File: src/rtl/pipeline_hazard_ctrl_if.sv
// Hazard-controller bundle: IF/ID operand info, ID/EX load info, redirect and
// dmem busy in; pipeline register enables, state and stall counter out.
interface pipeline_hazard_ctrl_if #(
    parameter int unsigned CNT_W = 16
);
    localparam int unsigned REG_W = 5;

    logic [REG_W-1:0] ID_rs1;
    logic [REG_W-1:0] ID_rs2;
    logic             ID_uses_rs1;
    logic             ID_uses_rs2;
    logic [REG_W-1:0] EX_rd;
    logic             EX_DmemREB;
    logic             Redirect;
    logic             DmemBusy;
    logic             PCWrite;
    logic             IFIDWrite;
    logic             IFIDFlush;
    logic             IDEXBubble;
    logic             IDEXWrite;
    logic             EXMEMWrite;
    logic [1:0]       HazardState;
    logic [CNT_W-1:0] StallCount;

    // Pipeline side: supplies hazard sources, consumes enables.
    modport master (
        output ID_rs1, ID_rs2, ID_uses_rs1, ID_uses_rs2, EX_rd, EX_DmemREB,
               Redirect, DmemBusy,
        input  PCWrite, IFIDWrite, IFIDFlush, IDEXBubble, IDEXWrite, EXMEMWrite,
               HazardState, StallCount
    );

    // Controller side.
    modport slave (
        input  ID_rs1, ID_rs2, ID_uses_rs1, ID_uses_rs2, EX_rd, EX_DmemREB,
               Redirect, DmemBusy,
        output PCWrite, IFIDWrite, IFIDFlush, IDEXBubble, IDEXWrite, EXMEMWrite,
               HazardState, StallCount
    );
endinterface

File: src/rtl/pipeline_hazard_ctrl.sv
// Five-stage pipeline sequencing controller: owns all stall, flush, bubble and
// freeze decisions, with zero-cycle response to hazards, redirects and dmem busy.
module pipeline_hazard_ctrl #(
    parameter int unsigned FLUSH_CYCLES = 1,
    parameter int unsigned CNT_W        = 16
) (
    input logic                 CLK,
    input logic                 RSTN,
    pipeline_hazard_ctrl_if.slave hz
);
    localparam int unsigned FC_W = 3;

    typedef enum logic [1:0] {
        ST_RUN     = 2'd0,
        ST_LOADUSE = 2'd1,
        ST_FLUSH   = 2'd2,
        ST_MEMWAIT = 2'd3
    } state_e;

    state_e           state;
    state_e           state_nxt;
    state_e           saved;
    state_e           saved_nxt;
    state_e           eff_state;
    logic [FC_W-1:0]  fcnt;
    logic [FC_W-1:0]  fcnt_nxt;
    logic [CNT_W-1:0] stall_cnt;
    logic             load_use;
    logic             pc_we;
    logic             ifid_we;
    logic             ifid_flush;
    logic             idex_bubble;
    logic             idex_we;
    logic             exmem_we;

    // Leaving MEMWAIT behaves exactly like the state that was frozen.
    assign eff_state = (state == ST_MEMWAIT) ? saved : state;

    assign load_use = !hz.EX_DmemREB && (hz.EX_rd != '0) &&
                      ((hz.ID_uses_rs1 && (hz.ID_rs1 == hz.EX_rd)) ||
                       (hz.ID_uses_rs2 && (hz.ID_rs2 == hz.EX_rd)));

    // State register
    always_ff @(posedge CLK or negedge RSTN) begin
        if (!RSTN) begin
            state <= ST_RUN;
            saved <= ST_RUN;
            fcnt  <= '0;
        end else begin
            state <= state_nxt;
            saved <= saved_nxt;
            fcnt  <= fcnt_nxt;
        end
    end

    // Next-state logic: busy > redirect > flush > load-use
    always_comb begin
        state_nxt = state;
        saved_nxt = saved;
        fcnt_nxt  = fcnt;
        if (hz.DmemBusy) begin
            state_nxt = ST_MEMWAIT;
            if (state != ST_MEMWAIT) begin
                saved_nxt = state;
            end
        end else if (hz.Redirect) begin
            if (FLUSH_CYCLES > 0) begin
                state_nxt = ST_FLUSH;
                fcnt_nxt  = FC_W'(FLUSH_CYCLES);
            end else begin
                state_nxt = ST_RUN;
            end
        end else begin
            case (eff_state)
                ST_FLUSH: begin
                    fcnt_nxt  = fcnt - FC_W'(1);
                    state_nxt = (fcnt == FC_W'(1)) ? ST_RUN : ST_FLUSH;
                end
                ST_RUN:  state_nxt = load_use ? ST_LOADUSE : ST_RUN;
                default: state_nxt = ST_RUN;
            endcase
        end
    end

    // Output logic; reset forces the squash/freeze pattern immediately
    always_comb begin
        pc_we       = 1'b1;
        ifid_we     = 1'b1;
        ifid_flush  = 1'b0;
        idex_bubble = 1'b0;
        idex_we     = 1'b1;
        exmem_we    = 1'b1;
        if (!RSTN) begin
            pc_we       = 1'b0;
            ifid_we     = 1'b0;
            ifid_flush  = 1'b1;
            idex_bubble = 1'b1;
            idex_we     = 1'b0;
            exmem_we    = 1'b0;
        end else if (hz.DmemBusy) begin
            pc_we    = 1'b0;
            ifid_we  = 1'b0;
            idex_we  = 1'b0;
            exmem_we = 1'b0;
        end else if (hz.Redirect) begin
            ifid_flush  = 1'b1;
            idex_bubble = 1'b1;
        end else begin
            case (eff_state)
                ST_FLUSH: begin
                    ifid_flush  = 1'b1;
                    idex_bubble = 1'b1;
                end
                ST_RUN: begin
                    if (load_use) begin
                        pc_we       = 1'b0;
                        ifid_we     = 1'b0;
                        idex_bubble = 1'b1;
                    end
                end
                default: ;
            endcase
        end
    end

    // Saturating count of cycles in which the PC is held
    always_ff @(posedge CLK or negedge RSTN) begin
        if (!RSTN) begin
            stall_cnt <= '0;
        end else if (!pc_we && (stall_cnt != '1)) begin
            stall_cnt <= stall_cnt + CNT_W'(1);
        end
    end

    assign hz.PCWrite     = pc_we;
    assign hz.IFIDWrite   = ifid_we;
    assign hz.IFIDFlush   = ifid_flush;
    assign hz.IDEXBubble  = idex_bubble;
    assign hz.IDEXWrite   = idex_we;
    assign hz.EXMEMWrite  = exmem_we;
    assign hz.HazardState = state;
    assign hz.StallCount  = stall_cnt;

endmodule
File: src/flat_wrapper.sv
// flat-port wrapper written by rule: the top's interface ports become plain ports
module pipeline_hazard_ctrl_flat 
#(
    parameter int unsigned FLUSH_CYCLES = 1,
    parameter int unsigned CNT_W        = 16
)
  (CLK, RSTN, hz_ID_rs1, hz_ID_rs2, hz_ID_uses_rs1, hz_ID_uses_rs2, hz_EX_rd, hz_EX_DmemREB, hz_Redirect, hz_DmemBusy, hz_PCWrite, hz_IFIDWrite, hz_IFIDFlush, hz_IDEXBubble, hz_IDEXWrite, hz_EXMEMWrite, hz_HazardState, hz_StallCount);
  pipeline_hazard_ctrl_if #(.CNT_W(CNT_W)) hz_i ();
  input logic CLK;
  input logic RSTN;
  input wire logic [$bits(hz_i.ID_rs1)-1:0] hz_ID_rs1;
  input wire logic [$bits(hz_i.ID_rs2)-1:0] hz_ID_rs2;
  input wire logic [$bits(hz_i.ID_uses_rs1)-1:0] hz_ID_uses_rs1;
  input wire logic [$bits(hz_i.ID_uses_rs2)-1:0] hz_ID_uses_rs2;
  input wire logic [$bits(hz_i.EX_rd)-1:0] hz_EX_rd;
  input wire logic [$bits(hz_i.EX_DmemREB)-1:0] hz_EX_DmemREB;
  input wire logic [$bits(hz_i.Redirect)-1:0] hz_Redirect;
  input wire logic [$bits(hz_i.DmemBusy)-1:0] hz_DmemBusy;
  output wire logic [$bits(hz_i.PCWrite)-1:0] hz_PCWrite;
  output wire logic [$bits(hz_i.IFIDWrite)-1:0] hz_IFIDWrite;
  output wire logic [$bits(hz_i.IFIDFlush)-1:0] hz_IFIDFlush;
  output wire logic [$bits(hz_i.IDEXBubble)-1:0] hz_IDEXBubble;
  output wire logic [$bits(hz_i.IDEXWrite)-1:0] hz_IDEXWrite;
  output wire logic [$bits(hz_i.EXMEMWrite)-1:0] hz_EXMEMWrite;
  output wire logic [$bits(hz_i.HazardState)-1:0] hz_HazardState;
  output wire logic [$bits(hz_i.StallCount)-1:0] hz_StallCount;
  assign hz_i.ID_rs1 = hz_ID_rs1;
  assign hz_i.ID_rs2 = hz_ID_rs2;
  assign hz_i.ID_uses_rs1 = hz_ID_uses_rs1;
  assign hz_i.ID_uses_rs2 = hz_ID_uses_rs2;
  assign hz_i.EX_rd = hz_EX_rd;
  assign hz_i.EX_DmemREB = hz_EX_DmemREB;
  assign hz_i.Redirect = hz_Redirect;
  assign hz_i.DmemBusy = hz_DmemBusy;
  assign hz_PCWrite = hz_i.PCWrite;
  assign hz_IFIDWrite = hz_i.IFIDWrite;
  assign hz_IFIDFlush = hz_i.IFIDFlush;
  assign hz_IDEXBubble = hz_i.IDEXBubble;
  assign hz_IDEXWrite = hz_i.IDEXWrite;
  assign hz_EXMEMWrite = hz_i.EXMEMWrite;
  assign hz_HazardState = hz_i.HazardState;
  assign hz_StallCount = hz_i.StallCount;
  pipeline_hazard_ctrl #(.FLUSH_CYCLES(FLUSH_CYCLES), .CNT_W(CNT_W)) u_core (.CLK(CLK), .RSTN(RSTN), .hz(hz_i));
endmodule
File: config.mk
export PLATFORM = asap7
export DESIGN_NAME = pipeline_hazard_ctrl_flat
export DESIGN_NICKNAME = d
export VERILOG_FILES = /design/src/rtl/pipeline_hazard_ctrl_if.sv /design/src/rtl/pipeline_hazard_ctrl.sv /design/src/flat_wrapper.sv
export SDC_FILE = /design/constraint.sdc
export NUM_CORES = 1
export LEC_CHECK = 0
export BUFFER_PORTS_ARGS = -buffer_cell BUFx3_ASAP7_75t_R
export CORE_ASPECT_RATIO = 2
export CORE_MARGIN = 1
export CORE_UTILIZATION = 27
export CORNER = TC
export DETAILED_ROUTE_END_ITERATION = 6
export PLACE_DENSITY = 0.57
export SYNTH_ARGS = -nofsm -noshare
export SYNTH_HDL_FRONTEND = slang
export SYNTH_SLANG_ARGS = --single-unit
File: constraint.sdc
# times in ps, capacitances in fF
create_clock -name CLK -period 710 [get_ports CLK]
set_clock_uncertainty 10 [all_clocks]
set_input_delay 71 -clock CLK [delete_from_list [all_inputs] [get_ports CLK]]
set_output_delay 71 -clock CLK [all_outputs]
set_load 1 [all_outputs]
==> flow_summary.json, run 1 <==
{
  "cts_tree": "done",
  "htreeDepth": 1,
  "ant_nets": 0,
  "ys_types": 26,
  "startpoint_type": "flip-flop",
  "critPathCaptureType": "output port",
  "synth-seq-cells": 23,
  "drv_slew": 0,
  "initial_utilization_pct": 27.6,
  "cts-buffers-inserted": 3,
  "wl_per_cell_microns": 1.28,
  "slew_headroom_pct": 75.8,
  "post-route-min-period_ps": 378,
  "area_delta_synth_final_pct": 36.6,
  "clockBufferDepth": 2,
  "worstSetupStartpoint": "u_core.hz.HazardState[0]",
  "num_vias": 1399,
  "setup_viol": 0,
  "hold_class": "input pin to async pin",
  "fillers": 398,
  "tightest_slew_ps": 77.3,
  "syn_area_per_cell_sq_um": 0.141,
  "numPortBuffers": 45,
  "outcome": "completed",
  "powerDensity_nw_per_um2": 6450,
  "yosysTopAreaCellShare_pct": 42.6,
  "wl_microns": 387,
  "r2r_start": "u_core.hz.StallCount[0]",
  "synth_top_area_cell": "DFFASRHQNx1",
  "nets": 236,
  "r2r-end": "u_core.hz.StallCount[5]",
  "timing.max_cap.violations": 0,
  "reg2reg_depth": 7,
  "grt_pass1_wl_microns": 656,
  "io_pins": 46,
  "final_cell_count_no_fill": 303,
  "grt_use_total_pct": 4.43,
  "cts_sinks": 23,
  "grt_overflow_total": 0,
  "max_stage_delay_ps": 71,
  "rsz0062_at_grt": "false",
  "gp_congestion": 0.514,
  "cts_setup_buffers": 0,
  "syn_inst": 145,
  "rows": 45,
  "tns_ps": 0,
  "cp.arrival_ps": 297,
  "fp.dieW_microns": 8.16,
  "synthFlopType": "DFFASRHQNx1",
  "crit_required_ps": 629,
  "core_sq_um": 74.1,
  "worst_path_max_delay_cell": "DFFASRHQNx1",
  "drcViolationCount": 0,
  "drive_gt1_share_pct": 43.7,
  "die_h_microns": 14.3,
  "whs_ps": 7.98,
  "clockRootBuffer": "BUFx4",
  "crit_chain": "INVx1 > AND4x1 > OA211x2 > OA211x2 > OR2x2 > INVx1 > BUFx3",
  "grt_max_degree": 26,
  "postCtsHoldBufs": 0,
  "routed_via_density": 4.62,
  "grt_pass1_vias": 1441,
  "critPathKind": "flip-flop to output port",
  "clk_latency_ps": 53,
  "finalCritPeriodShare_pct": 53.3,
  "yosysMostFrequentCell": "INVx1",
  "yosys-top-cells-area": "DFFASRHQNx1 43%, XNOR2x2 12%, INVx1 6.2%",
  "die_area_sq_um": 117,
  "synth-seq-area-share_pct": 42.6,
  "cp-endpoint": "hz_PCWrite",
  "hold_violations": 0,
  "ys_warn_count": 1,
  "async_flop_share_pct": 100,
  "drt-pass1-iter-count": 3,
  "ff2ff_setup_slack_ps": 344,
  "antenna_cells": 0,
  "p_leak_uw": 0.0198,
  "clk_pin_slew_ps": 24,
  "fmaxAchievable_mhz": 2640,
  "dp.cells": 299,
  "dp_hpwl_microns": 328,
  "synth_commonest_cells": "29 x INVx1, 23 x DFFASRHQNx1, 15 x XNOR2x2, 9 x NOR2x1",
  "syn_area_sq_um": 20.5,
  "drt-initial-drc-count": 7,
  "peakVddDrop_v": 0.00108,
  "cts_resized": 0,
  "cp_max_fo": 4
}
state kept, by name, summed over array words and instances (netlist names):
name and cells:
u_core.hz.StallCount 16, u_core.fcnt 3, u_core.hz.HazardState 2, u_core.saved 2
critical path: cells and delay by family, from the launching register on:
kind,cells,cell delay (ps)
AO/OA/AOI/OAI,2,71
buffers and inverters,3,54
flip-flops,1,71
AND/OR/NAND/NOR,2,47
layer usage:
metal | global-route usage, % | share of wire, % | routed length (microns) | up-vias
M7 | 0 | 0 | 0 | -
M3 | 9.68 | 54 | 208 | 63
M2 | 7.38 | 32 | 124 | 761
M6 | 0 | 0 | 0 | 0
M1 | - | - | - | 563
M5 | 2.41 | 3.6 | 14 | 0
M4 | 2.10 | 10 | 39 | 12
logic make-up (layout without fill, tap and decap cells):
logic type / after synthesis / after routing / synth area share, %
compound gates: 21 / 21 / 11.0
xor+xnor: 20 / 20 / 16.0
buf+inv: 34 / 80 / 8.75
flops: 23 / 23 / 42.6
other cells: 1 / 23 / 0.214
simple gates: 46 / 46 / 21.5
final cells by class:
cell class | count | area (sq um) | area share [%]
clock buffers | 4 | 0.379 | 1.35
inverters | 31 | 1.39 | 4.95
multi-input cells | 87 | 9.93 | 35.5
flip-flops and latches | 23 | 8.72 | 31.2
well taps | 90 | 2.62 | 9.38
tie cells | 23 | 1.01 | 3.60
repair buffers | 45 | 3.94 | 14.1
worst min-delay path by stage:
| stage | start | endpoint | slack [ps] | cells past startpoint |
|---|---|---|---|---|
| 2_1_floorplan | RSTN | u_core.fcnt[0] | 40 | 0 |
| 3_3_place_gp | u_core.hz.StallCount[8] | u_core.hz.StallCount[8] | 52 | 1 |
| 3_5_place_dp | u_core.hz.StallCount[2] | u_core.hz.StallCount[2] | 52 | 1 |
| 4_1_cts | RSTN | u_core.hz.StallCount[1] | 10 | 1 |
| 5_1_grt | RSTN | u_core.hz.StallCount[1] | 9 | 1 |
| 6_report | RSTN | u_core.hz.StallCount[1] | 8 | 1 |
where the power goes:
group	switching (uW)	total, uW	internal, uW
registers	16.2	76.2	60.0
logic	35.6	83.9	48.3
clock network	11.2	20.3	9.08
cell usage in the layout, fill, tap and decap left out, drive strengths merged:
master	Yosys	layout
DFFASRHQN	23	23
OR5	1	1
AND4	7	7
OA211	4	4
NOR2	9	9
OA21	6	6
NAND2	6	6
INV	31	31
XNOR2	20	20
OR3	6	6
TIEHI	1	23
OR4	2	2
BUF	3	49
AOI21	5	5
AND2	5	5
OR2	3	3
AND3	7	7
AO21	4	4
OAI21	2	2
per-stage QoR:
step	setup slack [ps]	instance area (sq um)	utilization, %	power, uW
after global routing	318	28.0	37.7	189
after floorplan	364	21.4	-	133
final	332	28.0	37.7	180
after detailed placement	346	27.6	37.2	163
after global placement	350	27.6	37.2	163
after CTS	328	28.0	37.7	183
No activity file was read; power rests on OpenSTA's default activity.
==> run 2: changes to the inputs <==
--- a/config.mk
+++ b/config.mk
@@ -5,13 +5,14 @@
 export SDC_FILE = /design/constraint.sdc
 export NUM_CORES = 1
 export LEC_CHECK = 0
+export ABC_AREA = 1
 export BUFFER_PORTS_ARGS = -buffer_cell BUFx3_ASAP7_75t_R
 export CORE_ASPECT_RATIO = 2
 export CORE_MARGIN = 1
 export CORE_UTILIZATION = 27
 export CORNER = TC
 export DETAILED_ROUTE_END_ITERATION = 6
-export PLACE_DENSITY = 0.57
+export PLACE_DENSITY = 0.56
 export SYNTH_ARGS = -nofsm -noshare
 export SYNTH_HDL_FRONTEND = slang
 export SYNTH_SLANG_ARGS = --single-unit
==> constraint.sdc (replaced) <==
# times in ps, capacitances in fF
create_clock -name CLK -period 390 [get_ports CLK]
set_clock_uncertainty 10 [all_clocks]
set_input_delay 39 -clock CLK [delete_from_list [all_inputs] [get_ports CLK]]
set_output_delay 39 -clock CLK [all_outputs]
set_load 1 [all_outputs]
==> flow_summary.json, run 2 <==
{
  "cts-buffers-inserted": 3,
  "yosysTopAreaCellShare_pct": 29.4,
  "drv_slew": 0,
  "clockRootBuffer": "BUFx4",
  "largest_reg_flops": 16,
  "hold_class": "input pin to flip-flop",
  "cts_sinks": 23,
  "wl_per_cell_microns": 1.39,
  "routed_via_density": 4.87,
  "grt_max_degree": 24,
  "pwr-share-clk_pct": 11.4,
  "grt_pass1_wl_microns": 920,
  "drt-initial-drc-count": 13,
  "ant_nets": 0,
  "critPathKind": "flip-flop to output port",
  "r2r-end": "u_core.hz.StallCount[10]",
  "yosysMostFrequentCell": "INVx1",
  "cp-endpoint": "hz_IFIDWrite",
  "swShare_pct": 41.2,
  "fillers": 533,
  "ff2ff_setup_slack_ps": 52,
  "hold_violations": 0,
  "yosys-top-cells-area": "DFFASRHQNx1 29%, NOR3x1 8.6%, AOI21x1 8.3%",
  "cts_tree": "done",
  "placed_cell_area_sq_um": 36.9,
  "rsz0062_at_grt": "false",
  "dp_slack_ps": 52.4,
  "fp.dieW_microns": 9.41,
  "die_area_sq_um": 158,
  "synth_commonest_cells": "27 x INVx1, 25 x NOR2x1, 23 x DFFASRHQNx1, 21 x AOI21x1, 16 x NOR3x1",
  "drive_gt1_share_pct": 37.0,
  "tightest_slew_ps": 118,
  "grt_use_total_pct": 4.56,
  "critPathCaptureType": "output port",
  "grt_pass1_vias": 1988,
  "seq_power_share_pct": 31.0,
  "timing.final.ws_setup_ps": 38.5,
  "nets": 307,
  "initial_utilization_pct": 27.7,
  "peakVddDrop_v": 0.00191,
  "drt-pass1-iter-count": 3,
  "worstSetupStartpoint": "u_core.hz.HazardState[1]",
  "power.switching_uw": 168,
  "r2r_start": "u_core.hz.HazardState[1]",
  "fin_total_pwr_uw": 409,
  "wl_microns": 546,
  "die_h_microns": 16.8,
  "final_cell_mix": "49 x BUFx3, 27 x INVx1, 25 x NOR2x1",
  "async_flop_share_pct": 100,
  "numPortBuffers": 45,
  "powerDensity_nw_per_um2": 10900,
  "cp_max_fo": 12,
  "multi_input_area_sq_um": 17.7,
  "clockBufferDepth": 2,
  "drcViolationCount": 0,
  "combPwrFrac_pct": 57.5,
  "reg2reg_depth": 9,
  "ff_latch_area_sq_um": 8.72,
  "layout_commonest_cell": "BUFx3",
  "final_area_sq_um": 37.6,
  "ys_types": 30,
  "rows": 54,
  "post-route-min-period_ps": 352,
  "io_pins": 46,
  "syn_inst": 215,
  "htreeDepth": 1,
  "clk_pin_slew_ps": 26,
  "grt_overflow_total": 0,
  "finish.utilization_pct": 35.1,
  "core_sq_um": 107,
  "gp_congestion": 0.549,
  "syn_area_sq_um": 29.7,
  "clk_latency_ps": 54,
  "antenna_cells": 0,
  "internal_power_uw": 240,
  "finalCritPeriodShare_pct": 90.1,
  "ys_warn_count": 1,
  "synth-seq-cells": 23,
  "synthFlopType": "DFFASRHQNx1",
  "p_leak_uw": 0.0257,
  "dp_hpwl_microns": 466,
  "setup_viol": 0,
  "cp.arrival_ps": 303,
  "tns_ps": 0,
  "outcome": "completed",
  "fmaxAchievable_mhz": 2840,
  "num_vias": 1909,
  "area_delta_synth_final_pct": 26.7,
  "slew_headroom_pct": 63.0,
  "timing.max_cap.violations": 0,
  "synth-seq-area-share_pct": 29.4,
  "synth_top_area_cell": "DFFASRHQNx1",
  "syn_area_per_cell_sq_um": 0.138,
  "crit_required_ps": 341,
  "startpoint_type": "flip-flop"
}
-- run 2: cell count changes after synthesis, sizes merged, moves of 12 or more --
cell / before / now
NOR3: 0 / 18
XOR2: 0 / 12
AOI21: 5 / 21
XNOR2: 20 / 6
NOR2: 9 / 35
-- run 2: logic make-up (layout without fill, tap and decap cells) --
kind of cell	Yosys count	count (layout)	synth area share, %
AOI/OAI and AO/OA	40	40	15.4
xor gates and xnor gates	18	18	9.73
buffers and inverters	48	95	10.9
DFF	23	23	29.4
other	1	23	0.147
and+or+nand+nor	85	85	34.4
-- run 2: worst max-delay path, cell delays in order (launching register included) --
cell,delay (ps)
DFFASRHQNx1,71
INVx1,22
AO21x1,33
NAND3x1,28
AOI21x1,18
AOI21x1,19
BUFx6f,31
BUFx3,23
-- run 2: power by group through the flow --
stage | clock network, uW | registers, uW | logic (uW)
6_report | 46.7 | 127 | 235
5_1_grt | 50.2 | 129 | 248
4_1_cts | 48.3 | 127 | 238
3_5_place_dp | 0 | 130 | 237
3_3_place_gp | 0 | 129 | 237
2_1_floorplan | 0 | 127 | 185
-- run 2: through the flow --
stage	cells	hold WS [ps]
floorplan	237	7.84
global placement	385	51.4
detailed placement	385	52.5
CTS	392	3.96
global route	392	4.01
finish	392	4.85
-- run 2: how the worst min path moves through the flow --
stage | start | end | slack, ps | cells past startpoint
2_1_floorplan | RSTN | u_core.fcnt[0] | 8 | 0
3_3_place_gp | u_core.fcnt[0] | u_core.fcnt[0] | 51 | 1
3_5_place_dp | u_core.fcnt[0] | u_core.fcnt[0] | 53 | 1
5_1_grt | hz_Redirect | u_core.hz.HazardState[1] | 4 | 2
6_report | hz_Redirect | u_core.hz.HazardState[1] | 5 | 2
4_1_cts | hz_Redirect | u_core.hz.HazardState[1] | 4 | 2
-- run 2: per-layer routing --
metal	wire [microns]	global-route usage (%)	vias to the layer above
M1	-	-	785
M2	179	8.23	1041
M3	309	10.5	67
M4	40	1.53	16
M5	18	1.67	0
M6	0	0	0
M7	0	0	-
-- run 2: timing repair --
action | 4_1_cts | 5_1_grt
hold endpoints to repair | 24 | 0
setup buffers | 1 | 0
hold buffers | 2 | 0
gates resized for setup | 0 | 0
setup endpoints to repair | 1 | 0
-- run 2: final cells by class --
type / instances / share of cell area (%)
sequential: 23 / 23.2
inverter: 39 / 5.23
clock buffer: 4 / 1.36
tie: 23 / 2.68
timing repair buffer: 52 / 12.2
multi-input combinational: 143 / 47.0
tap: 108 / 8.38
==> run 3: changes to the inputs <==
--- a/config.mk
+++ b/config.mk
@@ -12,6 +12,7 @@
 export CORE_UTILIZATION = 27
 export CORNER = TC
 export DETAILED_ROUTE_END_ITERATION = 6
+export HOLD_SLACK_MARGIN = 6.0
 export PLACE_DENSITY = 0.56
 export SYNTH_ARGS = -nofsm -noshare
 export SYNTH_HDL_FRONTEND = slang
==> flow_summary.json, run 3 (synthesis gave the netlist of run 2 again) <==
{
  "nets": 308,
  "powerDensity_nw_per_um2": 10900,
  "hold_class": "input pin to async pin",
  "ff2ff_setup_slack_ps": 53,
  "routed_via_density": 4.88,
  "outcome": "completed",
  "drive_gt1_share_pct": 37.2,
  "critPathCaptureType": "output port",
  "finish.utilization_pct": 35.2,
  "cts_tree": "done",
  "dp_hpwl_microns": 466,
  "crit_chain": "INVx1 > AO21x1 > NAND3x1 > AOI21x1 > AOI21x1 > BUFx6f > BUFx3",
  "cp_num_buf_inv": 3,
  "num_vias": 1916,
  "startpoint_type": "flip-flop",
  "fillers": 532,
  "ant_nets": 0,
  "grt_overflow_total": 0,
  "hold_violations": 0,
  "layout_commonest_cell": "BUFx3",
  "peakVddDrop_v": 0.00191,
  "setup_viol": 0,
  "initial_utilization_pct": 27.7,
  "area_delta_synth_final_pct": 27.0,
  "grt_pass1_vias": 1998,
  "tns_ps": 0,
  "post-route-min-period_ps": 352,
  "cp.arrival_ps": 303,
  "core_sq_um": 107,
  "htreeDepth": 1,
  "r2r-end": "u_core.hz.StallCount[10]",
  "clk_pin_slew_ps": 26,
  "io_pins": 46,
  "worst_path_max_delay_cell": "DFFASRHQNx1",
  "slew_headroom_pct": 63.0,
  "cts_sinks": 23,
  "drv_slew": 0,
  "drt-pass1-iter-count": 3,
  "rows": 54,
  "fp.dieW_microns": 9.41,
  "whs_ps": 8.36,
  "wl_per_cell_microns": 1.39,
  "drcViolationCount": 0,
  "cts-buffers-inserted": 3,
  "max_stage_delay_ps": 71,
  "worstSetupStartpoint": "u_core.hz.HazardState[1]",
  "clockRootBuffer": "BUFx4",
  "final_cell_mix": "49 x BUFx3, 27 x INVx1, 25 x NOR2x1",
  "crit_required_ps": 341,
  "grt_max_degree": 24,
  "drt-initial-drc-count": 8,
  "grt_pass1_wl_microns": 921,
  "antenna_cells": 0,
  "ff_latch_area_sq_um": 8.72,
  "fmaxAchievable_mhz": 2840,
  "clk_latency_ps": 54,
  "crit_family": "buffers and inverters",
  "p_leak_uw": 0.0258,
  "clockBufferDepth": 2,
  "r2r_start": "u_core.hz.HazardState[1]",
  "wl_microns": 547,
  "die_h_microns": 16.8,
  "gp_congestion": 0.549,
  "die_area_sq_um": 158,
  "finalCritPeriodShare_pct": 90.2,
  "largest_reg_flops": 16,
  "multi_input_area_sq_um": 17.7,
  "grt_use_total_pct": 4.57,
  "timing.max_cap.violations": 0,
  "cp_max_fo": 12,
  "rsz0062_at_grt": "false",
  "tightest_slew_ps": 118,
  "numPortBuffers": 45,
  "worst_path_most_repeated_cell": "AOI21x1",
  "reg2reg_depth": 9,
  "critPathKind": "flip-flop to output port"
}
==> run 3: cell count changes in the layout (fill, tap and decap cells not counted) <==
cell and delta:
BUFx2 +1
==> run 3: where the power goes <==
group | switching (uW) | internal (uW) | total (uW) | leakage (uW)
clock network | 22.1 | 24.7 | 46.9 | 0.000665
logic | 121 | 114 | 235 | 0.0208
registers | 25.2 | 102 | 127 | 0.00430
total | 168 | 241 | 409 | 0.0258
==> run 3: timing repair <==
item,4_1_cts,5_1_grt
hold buffers,3,0
hold endpoints to repair,26,0
gates resized for setup,0,0
endpoints found under the setup margin,1,0
setup buffers,1,0
==> run 3: worst max-delay path by stage <==
stage	end	cells after the start	slack, ps
after global routing	hz_IFIDWrite	7	22
after global placement	u_core.hz.StallCount[8]	9	54
after floorplan	u_core.hz.StallCount[0]	9	72
after CTS	hz_IFIDWrite	7	35
final	hz_IFIDWrite	7	38
after detailed placement	u_core.hz.StallCount[8]	9	52
==> run 3: metal layers <==
metal / GRT usage [%] / part of all wire, % / wire length, microns / up-vias
M1: - / - / - / 787
M2: 8.25 / 33 / 178 / 1044
M3: 10.5 / 56 / 307 / 69
M4: 1.51 / 7.5 / 41 / 16
M5: 1.73 / 3.5 / 19 / 0
M6: 0 / 0 / 0 / 0
M7: 0 / 0 / 0 / -
==> run 3: cell type report <==
| cell class | count | share of cell area (%) |
|---|---|---|
| clock buffer | 4 | 1.35 |
| sequential | 23 | 23.1 |
| inverter | 39 | 5.22 |
| multi-input combinational | 143 | 46.9 |
| tap | 108 | 8.36 |
| tie | 23 | 2.67 |
| timing repair buffer | 53 | 12.3 |
==> run 3: per-stage QoR <==
step | worst slack [ps] | power, uW | instances | instance area (sq um)
after detailed placement | 52.4 | 366 | 385 | 36.9
after global routing | 22.5 | 427 | 393 | 37.7
final | 38.1 | 409 | 393 | 37.7
after floorplan | 72.4 | 312 | 237 | 30.6
after global placement | 53.8 | 366 | 385 | 36.9
after CTS | 34.7 | 414 | 393 | 37.7
==> run 3: worst reg2reg max path: cells and delay by family (launching register included) <==
family,cells,stage delay (ps)
AOI/OAI and AO/OA,4,121
buffers and inverters,3,86
DFF,1,73
and+or+nand+nor,2,31
